### config.mk
export PLATFORM = asap7
export DESIGN_NAME = arb_mux
export DESIGN_NICKNAME = d
export VERILOG_FILES = /design/src/rtl/mux_pkg.sv /design/src/rtl/rr_arbiter.sv /design/src/rtl/arb_mux.sv
export SDC_FILE = /design/constraint.sdc
export NUM_CORES = 1
export LEC_CHECK = 0
export BUFFER_PORTS_ARGS = -buffer_cell BUFx2_ASAP7_75t_R
export CAP_MARGIN = 10
export CORE_ASPECT_RATIO = 0.9
export CORE_MARGIN = 1.5
export CORE_UTILIZATION = 40
export CORNER = WC
export CTS_BUF_LIST = BUFx16f_ASAP7_75t_R
export DETAILED_ROUTE_END_ITERATION = 16
export HOLD_SLACK_MARGIN = 6.0
export PLACE_DENSITY = 0.73
export SLEW_MARGIN = 25
export SYNTH_ARGS = -nofsm -noshare
export SYNTH_HDL_FRONTEND = slang
export SYNTH_SLANG_ARGS = --single-unit
### constraint.sdc
# times in ps, capacitances in fF
create_clock -name clk -period 720 [get_ports clk]
set_input_delay 108 -clock clk [delete_from_list [all_inputs] [get_ports clk]]
set_output_delay 108 -clock clk [all_outputs]
set_load 10 [all_outputs]
### src/rtl/mux_pkg.sv
// Shared definitions for the arbitrated multiplexer.
package mux_pkg;

  localparam logic MODE_FIXED = 1'b0;
  localparam logic MODE_RR    = 1'b1;

  // Output register occupancy
  typedef enum logic {
    ST_EMPTY = 1'b0,
    ST_FULL  = 1'b1
  } state_t;

  // Increment an index and wrap to 0 at n. Works for any n, not only powers of two.
  function automatic int unsigned wrap_inc(input int unsigned idx, input int unsigned n);
    return ((idx + 32'd1) >= n) ? 32'd0 : (idx + 32'd1);
  endfunction

endpackage

### src/rtl/rr_arbiter.sv
// Combinational arbiter: fixed priority (lowest index) or round-robin from ptr.
module rr_arbiter
  import mux_pkg::*;
#(
  parameter  int unsigned N    = 4,
  localparam int unsigned SELW = $clog2(N)
) (
  input  logic [N-1:0]    req,
  input  logic [SELW-1:0] ptr,
  input  logic            mode,
  input  logic            en,
  output logic [N-1:0]    gnt_onehot,
  output logic [SELW-1:0] gnt_idx,
  output logic            any
);

  logic [SELW:0]   w_sum;
  logic [SELW-1:0] w_idx;

  // Walk candidates in priority order; the first requesting one wins
  always_comb begin
    gnt_onehot = '0;
    gnt_idx    = '0;
    any        = 1'b0;
    w_sum      = '0;
    w_idx      = '0;
    for (int unsigned k = 0; k < N; k++) begin
      // ptr is always < N, so one conditional subtract gives (ptr+k) mod N
      w_sum = {1'b0, ptr} + (SELW+1)'(k);
      if (w_sum >= (SELW+1)'(N)) begin
        w_sum = w_sum - (SELW+1)'(N);
      end
      w_idx = (mode == MODE_RR) ? w_sum[SELW-1:0] : SELW'(k);
      if (en && !any && req[w_idx]) begin
        any               = 1'b1;
        gnt_idx           = w_idx;
        gnt_onehot[w_idx] = 1'b1;
      end
    end
  end

endmodule

### src/rtl/arb_mux.sv
// N-channel valid/ready multiplexer with internal arbitration and one output register.
module arb_mux
  import mux_pkg::*;
#(
  parameter  int unsigned N    = 4,
  parameter  int unsigned W    = 8,
  localparam int unsigned SELW = $clog2(N)
) (
  input  logic            clk,
  input  logic            rst_n,
  input  logic            mode,
  input  logic [N-1:0]    in_valid,
  input  logic [N*W-1:0]  in_data,
  output logic [N-1:0]    in_ready,
  output logic            out_valid,
  output logic [W-1:0]    out_data,
  output logic [SELW-1:0] out_sel,
  input  logic            out_ready
);

  state_t          r_state;
  logic [W-1:0]    r_data;
  logic [SELW-1:0] r_sel;
  logic [SELW-1:0] r_ptr;

  logic            w_load_en;
  logic            w_any;
  logic [N-1:0]    w_gnt;
  logic [SELW-1:0] w_gnt_idx;
  logic [W-1:0]    w_gnt_data;

  // Register may accept a new word when empty or when its word leaves this cycle
  assign w_load_en = (r_state == ST_EMPTY) || out_ready;

  rr_arbiter #(
    .N(N)
  ) u_arb (
    .req        (in_valid),
    .ptr        (r_ptr),
    .mode       (mode),
    .en         (w_load_en),
    .gnt_onehot (w_gnt),
    .gnt_idx    (w_gnt_idx),
    .any        (w_any)
  );

  assign w_gnt_data = in_data[w_gnt_idx*W +: W];

  // Occupancy FSM with output register and round-robin pointer
  always_ff @(posedge clk or negedge rst_n) begin
    if (!rst_n) begin
      r_state <= ST_EMPTY;
      r_data  <= '0;
      r_sel   <= '0;
      r_ptr   <= '0;
    end else if (w_load_en) begin
      if (w_any) begin
        // EMPTY->FULL, or FULL->FULL reload with no bubble
        r_state <= ST_FULL;
        r_data  <= w_gnt_data;
        r_sel   <= w_gnt_idx;
        if (mode == MODE_RR) begin
          r_ptr <= SELW'(wrap_inc(32'(w_gnt_idx), N));
        end
      end else begin
        // Word drained (or was never there) and nothing new to load
        r_state <= ST_EMPTY;
      end
    end
  end

  assign in_ready  = w_gnt;
  assign out_valid = (r_state == ST_FULL);
  assign out_data  = r_data;
  assign out_sel   = r_sel;

endmodule

# == Yosys cells after proc, flatten, opt, wreduce, memory -nomap -nowiden ==
# Cells that the tools add are included.
# W data, S select, Z words.
# word_totals
regBits,13
latch_bits,0
mem_bits_rw,0
rom_bits,0
input_bits,40
out_inout_bits,15
memories,0
# op_classes
add_sub_neg,8
mul,0
div_mod_pow,0
order_cmp,13
eq_ne,0
n_shift,1
muxes,38
bitwise,4
n_reduce_logical,17
# op_table
cell,n
$shiftx A32 B6 Y8,1
$mux W2,13
$mux W4,4
$mux W1,13
$ge A3 B3 Y1 const B,4
$lt A2 B3 Y1 const B,4
$or A4 B4 Y4,3
$logic_and A1 B1 Y1,11
$bmux W1 S2,4
$demux W1 S2,4
$ge A2 B1 Y1 const B,4
$sub A2 B1 Y2 const B,4
$add A2 B1 Y3 const B,2
$add A2 B2 Y3 const B,2
$ge A2 B3 Y1 const B,1
$logic_not A1 Y1,3
$reduce_and A3 Y1,1
$reduce_and A2 Y1,1
$logic_or A1 B1 Y1,1
$not A1 Y1,1

# == Depth between registers and ports, before layout ==
# Gate-level depths: netlist of the first run.
# depth
word_depth,22
ltp_mapped,10

# == Modules after synthesis ==
# A second synthesis of the first run with hierarchy kept.
# hier_totals
hier_cells,173
hier_area_um2,21.564
# by_module_without_submodules
mod,instances,cells_per_inst,area_per_inst_um2,seq_area_each_um2
arb_mux,1,89,11.810,4.928
rr_arbiter,1,84,9.754,0.000

# == Worst setup path before layout of the first run ==
# Ideal clock, no wire load.
# synth_timing
kind,register to output
start,register r_ptr[1]
end,output in_ready[3]
arrival_ps,523.3
required_time_ps,612.0
setup_slack_ps,88.7
stages_incl_launch_ff,9
n_path_buf,1
path_cell_list,DFFASRHQNx1 -> XOR2x2 -> AND2x2 -> OR3x1 -> AO221x1 -> OR3x2 -> OAI21x1 -> BUFx6f -> NOR2x1
# synth_between
elab_chain_cells,19
# synth_rtl
element,line,source
from (decl),arb_mux.sv:24,logic [SELW-1:0] r_ptr;
from (signal assigned),arb_mux.sv:63,"r_ptr <= SELW'(wrap_inc(32'(w_gnt_idx), N));"
branches (longest 18 deep; another with $add A2 B1 Y3),-,
$mux W4 *,rr_arbiter.sv:34,if (en && !any && req[w_idx]) begin
to (decl),arb_mux.sv:14,"output logic [N-1:0] in_ready,"
# Every way passes the cells marked *. The select of a mux whose other input is x is not followed.

# == Final worst setup path of the first run ==
# layout_timing
start,register r_ptr[1]
end,output in_ready[1]
# Same word-level chain as after synthesis.

==> results of run 1 <==
[logic make-up (layout without fill, tap and decap cells)]
family | count (synthesis) | in the layout | share of synthesized area [%]
AND/OR/NAND/NOR | 67 | 67 | 29.9
buffers and inverters | 25 | 83 | 8.33
flip-flops | 13 | 13 | 24.3
other | 1 | 13 | 0.216
XOR/XNOR | 1 | 1 | 0.790
AO/OA/AOI/OAI | 51 | 51 | 36.5
[worst register-to-register path: stages, from the launching register on]
cell	delay, ps
DFFASRHQNx1	90
BUFx6f	39
XOR2x2	42
AND2x2	36
OR3x1	57
AO221x1	71
OR3x2	65
OAI21x1	30
BUFx2	64
AO221x1	57
AO31x2	34
[stage by stage]
stage | hold slack, ps | util (%)
4_1_cts | 70.0 | 55.3
3_5_place_dp | 84.0 | 53.2
2_1_floorplan | 79.2 | -
6_report | 69.9 | 55.9
3_3_place_gp | 83.5 | 53.2
5_1_grt | 71.5 | 55.9
[layout make-up]
cell class	count	area, µm²
Tap cell	48	1.40
Clock inverter	1	0.0437
Fill cell	262	21.3
Sequential cell	13	4.93
Timing Repair Buffer	64	4.77
Multi-Input combinational cell	119	13.6
Clock buffer	3	0.962
Inverter	15	0.714
Tie cell	13	0.569
[state kept, by name, summed over array words and instances (netlist names)]
register / count
out_sel: 2
r_ptr: 2
out_valid: 1
out_data: 8
[per-layer routing]
layer  track usage, %  share of wire [%]  vias to the layer above  routed length [µm]
M7                  0                  0                        -                   0
M6                  0                  0                        0                   0
M5               3.04                7.8                        0                  40
M4               1.58                 10                       40                  52
M3               10.6                 45                      134                 229
M2               13.9                 37                      942                 191
M1                  -                  -                      706                   -
[cell usage after synthesis (4+ instances only)]
cell type / n
AO21x1: 8
NOR2x1: 14
AND2x2: 20
OAI21x1: 5
INVx1: 12
DFFASRHQNx1: 13
OR3x1: 10
NAND2x1: 5
BUFx2: 4
AO221x1: 18
AO31x2: 8
AND3x1: 8
[final timing paths]
kind / from / depth (start not counted) / slack (ps) / endpoint
setup / recovery: r_ptr[1] / 9 / 30 / in_ready[1]
hold / removal: rst_n / 1 / 70 / out_valid
setup reg to reg: r_ptr[1] / 10 / 106 / out_data[4]
hold reg to reg: out_sel[0] / 1 / 84 / out_sel[0]
max in group asynchronous: rst_n / 1 / 629 / out_data[3]
min in group clk: out_sel[0] / 1 / 84 / out_sel[0]
[what timing repair did]
action / 4_1_cts / 5_1_grt
setup buffers: 0 / 3
setup endpoints to repair: 0 / 2
gates resized for setup: 0 / 1
[power groups by stage]
| stage | clock network (mW) | registers (mW) | logic, mW |
|---|---|---|---|
| 2_1_floorplan | 0 | 0.0360 | 0.113 |
| 4_1_cts | 0.0302 | 0.0372 | 0.132 |
| 6_report | 0.0303 | 0.0346 | 0.138 |
| 5_1_grt | 0.0307 | 0.0350 | 0.143 |
| 3_3_place_gp | 0 | 0.0374 | 0.131 |
| 3_5_place_dp | 0 | 0.0372 | 0.132 |
==> run_results.csv, run 1 <==
group,metric,value,unit
placement,dpl.cell_count,269,
pwr,power_frac_seq,17.1,%
die,row_count,24,
timing,tightest_slew,115,ps
timing,finalCriticalPeriod,690,ps
logic_synthesis,yosysTopAreaCellShare,24.3,%
cts,clk_latency,49,ps
layout,fin_nets,269,
logic_synthesis,synthArstFlopShare,100,%
timing,slew_violations,0,
cts,root_buffer,"BUFx16f",
outcome,status,"completed",
timing,slew-limit-headroom,64.2,%
pwr,p_sw,0.0977,mW
logic_synthesis,syn_inst,158,
timing,setup_viol,0,
pwr,power_frac_comb,68.0,%
timing,fin_tns_setup,0,ps
die,start_util,42.0,%
cts,numCtsBuffers,3,
route,viasPerCell,6.60,
logic_synthesis,avgSynthCellArea,0.128,µm²
cts,h-tree-depth,1,
setup_path,crit_chain,"BUFx6f -> XOR2x2 -> AND2x2 -> OR3x1 -> AO221x1 -> OR3x2 -> OAI21x1 -> AND2x4 -> BUFx2",
layout,antennaDiodeCount,0,
placement,hpwl,414,µm
die,dieHeight,9.76,µm
placement,placed_area,25.7,µm²
logic_synthesis,seq_area_frac_synth,24.3,%
timing,rsz0062_at_grt,"false",
timing,final-hold-violation-count,0,
timing,finalCritPeriodShare,95.8,%
timing,max_freq,1.45,GHz
logic_synthesis,synth_area,20.3,µm²
route,wl,513,µm
timing,final.setup.worst_slack,30.1,ps
route,wire_per_inst,1.86,µm
setup_path,crit_type,"reg -> out",
die,die_w,10.5,µm
route,vias,1822,
logic_synthesis,yosysWarnings,1,
flow_run,drv_cap,0,
layout,final_cell_mix,"BUFx2, AND2x2, AO221x1, NOR2x1",
pwr,irDropWorstVdd,1560,µV
layout,drive_gt1_share,48.2,%
die,ios,55,
setup_path,cp_data_required_time,612,ps
setup_path,cp_max_fo,7,
hold_path,hp-class,"in -> async",
pwr,power_density,7490,nW/µm²
pwr,clkPwrFrac,15.0,%
setup_path,crit_buf_inv,2,
pwr,p_leak,268,nW
pwr,p_total,0.202,mW
setup_path,endpoint_kind,"output pin",
route,detail-route-antenna-nets,0,
timing,skew,1.31,ps
layout,stdcell_count,276,
global_route,grtUsageTotal,5.97,%
layout,layout_commonest_cell,"BUFx2",
cts,path_clk_slew,12,ps
setup_path,max_stage_delay,90,ps
setup_path,arrival,582,ps
route,remaining_drc_errors,0,
cts,clock_path_buffers,2,
global_route,grt_pass1_vias,1609,
cts,cts_tree,"done",
cts,postCtsHoldBufs,0,
placement,dp_slack,51.0,ps
route,drt_iter0_drc,66,
logic_synthesis,ys_types,31,
pwr,p_int,0.104,mW
placement,portBuffers,54,
setup_path,startpoint_type,"register",
placement,place.gp.congestion,0.495,
layout,stdcell_area,27.0,µm²
logic_synthesis,synth_flop_cell,"DFFASRHQNx1",
logic_synthesis,ys_top_cells_by_area,"DFFASRHQNx1, AO221x1, AO31x2",
cts,cts_sinks,13,
logic_synthesis,synth_top_cell_by_area,"DFFASRHQNx1",
global_route,grt_max_degree,21,
setup_path,cpMaxStageDelayCell,"DFFASRHQNx1",
setup_path,path_delay_family,"simple AND/OR/NAND/NOR gates",
logic_synthesis,synth-seq-cells,13,
die,die_area,103,µm²
pwr,p_sw_share,48.3,%
route,firstDrtPassIters,4,
global_route,overflow,0,
die,core_area,48.3,µm²
global_route,grt_pass1_wl,802,µm
layout,syn2layout_area_growth,33.1,%
Note: power is estimated with default switching activity, not from simulation.
==> inputs of run 2 (changes only) <==
--- a/config.mk
+++ b/config.mk
@@ -5,7 +5,7 @@
 export SDC_FILE = /design/constraint.sdc
 export NUM_CORES = 1
 export LEC_CHECK = 0
-export BUFFER_PORTS_ARGS = -buffer_cell BUFx2_ASAP7_75t_R
+export BUFFER_PORTS_ARGS = -buffer_cell BUFx3_ASAP7_75t_R
 export CAP_MARGIN = 10
 export CORE_ASPECT_RATIO = 0.9
 export CORE_MARGIN = 1.5
==> run 2 against run 1 <==
Worst hold slack worse by 9.8 ps. Fmax is 1.8% lower. Non-clock buffer count is 4 lower. Utilization is 0.97 points higher. Critical path type unchanged. Largest power group unchanged.
==> run_results.csv, run 2 (synthesis results as in run 1) <==
group,metric,value,unit
route,viasPerCell,6.67,
timing,finalCritPeriodShare,97.6,%
route,wl,509,µm
timing,slew_violations,0,
layout,syn2layout_area_growth,35.4,%
setup_path,crit_type,"reg -> out",
global_route,grtUsageTotal,5.98,%
die,die_area,103,µm²
timing,fin_tns_setup,0,ps
timing,final-hold-violation-count,0,
layout,largest_reg_flops,8,
cts,clock_path_buffers,2,
route,wire_per_inst,1.87,µm
cts,path_clk_slew,12,ps
flow_run,drv_cap,0,
pwr,p_total,0.205,mW
timing,rsz0062_at_grt,"false",
pwr,p_leak,290,nW
pwr,clkPwrFrac,14.7,%
setup_path,cp_data_required_time,612,ps
timing,finalCriticalPeriod,703,ps
die,dieHeight,9.76,µm
timing,final.setup.worst_slack,17.4,ps
die,start_util,42.0,%
placement,portBuffers,54,
cts,cts_sinks,13,
route,m3_length,220,µm
setup_path,arrival,595,ps
route,detail-route-antenna-nets,0,
timing,slew-limit-headroom,62.3,%
route,dr.max_layer_used,"M5",
timing,max_freq,1.42,GHz
global_route,grt_max_degree,21,
setup_path,max_stage_delay,122,ps
cts,clk_latency,48,ps
die,die_w,10.5,µm
pwr,irDropWorstVdd,1600,µV
layout,utilization,56.9,%
timing,skew,1.07,ps
route,vias,1814,
pwr,power_frac_comb,67.7,%
setup_path,crit_chain,"XOR2x2 -> AND2x2 -> OR3x1 -> AO221x1 -> OR3x2 -> OAI21x1 -> AND2x4 -> BUFx3",
placement,hpwl,415,µm
layout,antennaDiodeCount,0,
layout,final_cell_mix,"BUFx3, AND2x2, AO221x1, NOR2x1",
timing,setup_viol,0,
placement,placed_area,26.3,µm²
pwr,power_density,7440,nW/µm²
layout,stdcell_area,27.5,µm²
setup_path,endpoint_kind,"output pin",
route,routed-wl-m4,50,µm
die,row_count,24,
pwr,p_sw_share,47.5,%
setup_path,cpMaxStageDelayCell,"DFFASRHQNx1",
layout,stdcell_count,272,
setup_path,startpoint_type,"register",
route,firstDrtPassIters,2,
timing,fin_hold_ws,60.2,ps
layout,fin_nets,265,
timing,tightest_slew,121,ps
cts,root_buffer,"BUFx16f",
global_route,grt_pass1_wl,801,µm
route,remaining_drc_errors,0,
pwr,p_sw,0.0973,mW
layout,drive_gt1_share,47.3,%
route,drt_iter0_drc,70,
setup_path,cp_max_fo,8,
hold_path,hp-class,"in -> async",
pwr,power_frac_seq,17.6,%
pwr,p_int,0.107,mW
global_route,grt_pass1_vias,1672,
outcome,status,"completed",
cts,h-tree-depth,1,
layout,layout_commonest_cell,"BUFx3",
die,core_area,48.3,µm²
cts,cts_tree,"done",
placement,dpl.cell_count,267,
global_route,overflow,0,
placement,place.gp.congestion,0.507,
route,wl_m2,198,µm
placement,dp_slack,56.3,ps
cts,numCtsBuffers,3,
die,ios,55,
[run 2: power by group through the flow]
stage	clock (mW)	combinational, mW	sequential (mW)
detailed placement	0	0.136	0.0374
floorplan	0	0.113	0.0360
CTS	0.0301	0.136	0.0373
global route	0.0308	0.144	0.0365
global placement	0	0.135	0.0373
finish	0.0301	0.138	0.0360
[run 2: final cells by class]
class                           count  area, µm²
Tie cell                           13      0.569
Inverter                           15      0.700
Fill cell                         281       20.8
Tap cell                           48       1.40
Clock inverter                      1     0.0437
Clock buffer                        3      0.962
Timing Repair Buffer               60       5.25
Sequential cell                    13       4.93
Multi-Input combinational cell    119       13.6
[run 2: critical path, delay by kind of cell, from the launching register on]
| family | cells | cell delay, ps |
|---|---|---|
| compound gates | 2 | 108 |
| buf+inv | 1 | 46 |
| xor+xnor | 1 | 59 |
| simple gates | 4 | 208 |
| flops | 1 | 122 |
[run 2: routing by layer]
metal | global-route usage [%] | up-vias
M7 | 0 | -
M6 | 0 | 0
M5 | 2.96 | 0
M4 | 1.34 | 42
M3 | 10.9 | 142
M2 | 14.0 | 932
M1 | - | 698
[run 2: timing repair]
action | CTS | global route
setup buffers | 0 | 1
resized for setup | 0 | 0
hold buffers | 0 | 0
endpoints found under the setup margin | 0 | 1
[run 2: worst paths after layout]
path                                  from           to  slack (ps)  cells past startpoint
worst max-delay path              r_ptr[0]  in_ready[1]          17                      8
worst min-delay path                 rst_n     r_ptr[1]          60                      1
worst max register to register    r_ptr[0]  out_data[7]          73                      9
worst min register to register  out_sel[1]   out_sel[1]          85                      1
max in group asynchronous            rst_n     r_ptr[0]         643                      1
min in group clk                out_sel[1]   out_sel[1]          85                      1
==> inputs of run 3 (changes only) <==
--- a/config.mk
+++ b/config.mk
@@ -5,6 +5,7 @@
 export SDC_FILE = /design/constraint.sdc
 export NUM_CORES = 1
 export LEC_CHECK = 0
+export ABC_AREA = 1
 export BUFFER_PORTS_ARGS = -buffer_cell BUFx3_ASAP7_75t_R
 export CAP_MARGIN = 10
 export CORE_ASPECT_RATIO = 0.9
@@ -14,7 +15,7 @@
 export CTS_BUF_LIST = BUFx16f_ASAP7_75t_R
 export DETAILED_ROUTE_END_ITERATION = 16
 export HOLD_SLACK_MARGIN = 6.0
-export PLACE_DENSITY = 0.73
+export PLACE_DENSITY = 0.71
 export SLEW_MARGIN = 25
 export SYNTH_ARGS = -nofsm -noshare
 export SYNTH_HDL_FRONTEND = slang
==> run 3 against run 2 <==
Clock skew increased by 0.23 ps. Non-clock buffer count up 3. Flip-flop and latch count did not move. Synthesized cell count grew 26%. Critical path depth is 4 higher. Critical endpoint unchanged. Utilization shrank 2.3 points. First-iteration DRC count shrank 77%. Via count increased by 8.9%. Combinational power is 62% higher. Routed wire length increased by 5.1%. Die area is 11% higher. Highest routed layer unchanged. Sequential share of layout area fell by 2.0 points.
==> run_results.csv, run 3 <==
group,metric,value,unit
outcome,status,"completed",
setup_path,arrival,581,ps
pwr,p_sw_share,56.4,%
placement,place.gp.congestion,0.535,
global_route,grt_pass1_wl,852,µm
placement,hpwl,462,µm
global_route,overflow,0,
route,wl_m2,215,µm
timing,fin_tns_setup,0,ps
route,vias,1976,
logic_synthesis,avgSynthCellArea,0.118,µm²
cts,numCtsBuffers,3,
timing,finalCriticalPeriod,689,ps
timing,final-hold-violation-count,0,
cts,clock_path_buffers,2,
logic_synthesis,ys_top_cells_by_area,"DFFASRHQNx1, AOI21x1, OAI21x1",
route,wire_per_inst,1.66,µm
layout,fillers,323,
route,wl,535,µm
logic_synthesis,seq_area_frac_synth,21.0,%
route,dr.max_layer_used,"M5",
route,remaining_drc_errors,0,
setup_path,path_common_cell,"INVx1",
global_route,grt_max_degree,17,
pwr,p_sw,0.164,mW
cts,post-cts-setup-buffer-count,0,
timing,max_freq,1.45,GHz
die,start_util,41.5,%
setup_path,startpoint_type,"register",
timing,fin_hold_ws,60.9,ps
timing,slew-limit-headroom,53.0,%
global_route,grt_pass1_vias,1926,
layout,multiInputGateArea,16.3,µm²
placement,dp_slack,59.2,ps
route,m3_length,202,µm
layout,fin_nets,312,
pwr,p_leak,305,nW
setup_path,crit_chain,"BUFx3 -> NOR2x1 -> INVx1 -> OAI21x1 -> NAND2x1 -> AOI21x1 -> AO21x1 -> INVx1 -> AOI21x1 -> INVx1 -> NOR2x2 -> BUFx3",
global_route,grtUsageTotal,5.73,%
setup_path,endpoint_kind,"output pin",
pwr,power_frac_comb,77.0,%
timing,finalCritPeriodShare,95.7,%
timing,setup_viol,0,
route,drt_iter0_drc,16,
logic_synthesis,syn_inst,199,
setup_path,path_delay_family,"buffers and inverters",
layout,seqCellArea,4.93,µm²
pwr,power_density,9400,nW/µm²
layout,largest_reg_flops,8,
layout,drive_gt1_share,29.2,%
logic_synthesis,ys_types,22,
setup_path,max_stage_delay,91,ps
pwr,clkPwrFrac,10.3,%
pwr,p_total,0.290,mW
cts,root_buffer,"BUFx16f",
setup_path,crit_type,"reg -> out",
cts,cts_tree,"done",
layout,syn2layout_area_growth,31.8,%
timing,final.setup.worst_slack,31.3,ps
route,detail-route-antenna-nets,0,
placement,portBuffers,54,
timing,rsz0062_at_grt,"false",
cts,h-tree-depth,1,
setup_path,cpMaxStageDelayCell,"DFFASRHQNx1",
cts,postCtsHoldBufs,0,
cts,path_clk_slew,12,ps
logic_synthesis,synth_flop_cell,"DFFASRHQNx1",
layout,antennaDiodeCount,0,
timing,skew,1.29,ps
logic_synthesis,synth-seq-cells,13,
layout,final_cell_mix,"BUFx3, AOI21x1, NAND2x1, OAI21x1, INVx1",
cts,clk_latency,48,ps
die,ios,55,
setup_path,cp_max_fo,10,
logic_synthesis,yosysTopAreaCellShare,21.0,%
pwr,power_frac_seq,12.7,%
setup_path,crit_buf_inv,5,
die,dieHeight,10.3,µm
hold_path,hp-class,"in -> async",
cts,cts_sinks,13,
layout,layout_commonest_cell,"BUFx3",
logic_synthesis,yosysWarnings,1,
pwr,p_int,0.126,mW
die,row_count,26,
die,die_area,113,µm²
logic_synthesis,synth_most_common_cell,"AOI21x1",
flow_run,drv_cap,0,
timing,slew_violations,0,
logic_synthesis,synthArstFlopShare,100,%
route,routed-wl-m4,54,µm
logic_synthesis,synth_top_cell_by_area,"DFFASRHQNx1",
logic_synthesis,synth_area,23.4,µm²
route,viasPerCell,6.12,
route,firstDrtPassIters,3,
layout,utilization,54.6,%
pwr,irDropWorstVdd,3060,µV
timing,tightest_slew,150,ps
cts,cts.repair.resized,0,
die,core_area,56.5,µm²
setup_path,cp_data_required_time,612,ps
logic_synthesis,synth_commonest_cells,"AOI21x1, NAND2x1, OAI21x1",
die,die_w,11.1,µm
[run 3: final cells by class]
class                           count  area share, %
Clock buffer                        3           3.12
Timing Repair Buffer               63           17.5
Tie cell                           13           1.84
Multi-Input combinational cell    153           52.7
Tap cell                           52           4.91
Clock inverter                      1          0.142
Sequential cell                    13           16.0
Inverter                           25           3.78
[run 3: cells by family after synthesis]
logic type / Yosys count / share of synthesized area (%)
other: 1 / 0.187
DFF: 13 / 21.0
AOI/OAI and AO/OA: 73 / 35.8
and+or+nand+nor: 80 / 33.7
buffers and inverters: 32 / 9.28
[run 3: metrics by stage]
| step | cell area [µm²] | instances |
|---|---|---|
| 2_1_floorplan | 23.9 | 211 |
| 3_3_place_gp | 29.8 | 319 |
| 3_5_place_dp | 29.8 | 319 |
| 4_1_cts | 30.9 | 323 |
| 5_1_grt | 30.9 | 323 |
| 6_report | 30.9 | 323 |
[run 3: per-layer routing]
metal / track usage, % / up-vias
M1: - / 790
M2: 13.8 / 1004
M3: 9.06 / 129
M4: 1.79 / 53
M5: 3.76 / 0
M6: 0 / 0
M7: 0 / -
[run 3: path summary, 6_finish.rpt]
kind                       slack (ps)  startpoint          end  depth (start not counted)
hold / removal                     61       rst_n    out_valid                          1
hold reg to reg                   103  out_sel[1]   out_sel[1]                          2
setup / recovery                   31    r_ptr[0]  in_ready[1]                         12
min in group clk                  103  out_sel[1]   out_sel[1]                          2
setup reg to reg                   78    r_ptr[0]  out_data[1]                         14
max in group asynchronous         644       rst_n  out_data[6]                          1
[run 3: power groups by stage]
stage	Sequential [mW]	Combinational, mW	Clock (mW)
2_1_floorplan	0.0373	0.192	0
3_3_place_gp	0.0371	0.224	0
3_5_place_dp	0.0371	0.224	0
4_1_cts	0.0369	0.224	0.0299
5_1_grt	0.0374	0.233	0.0309
6_report	0.0369	0.223	0.0299
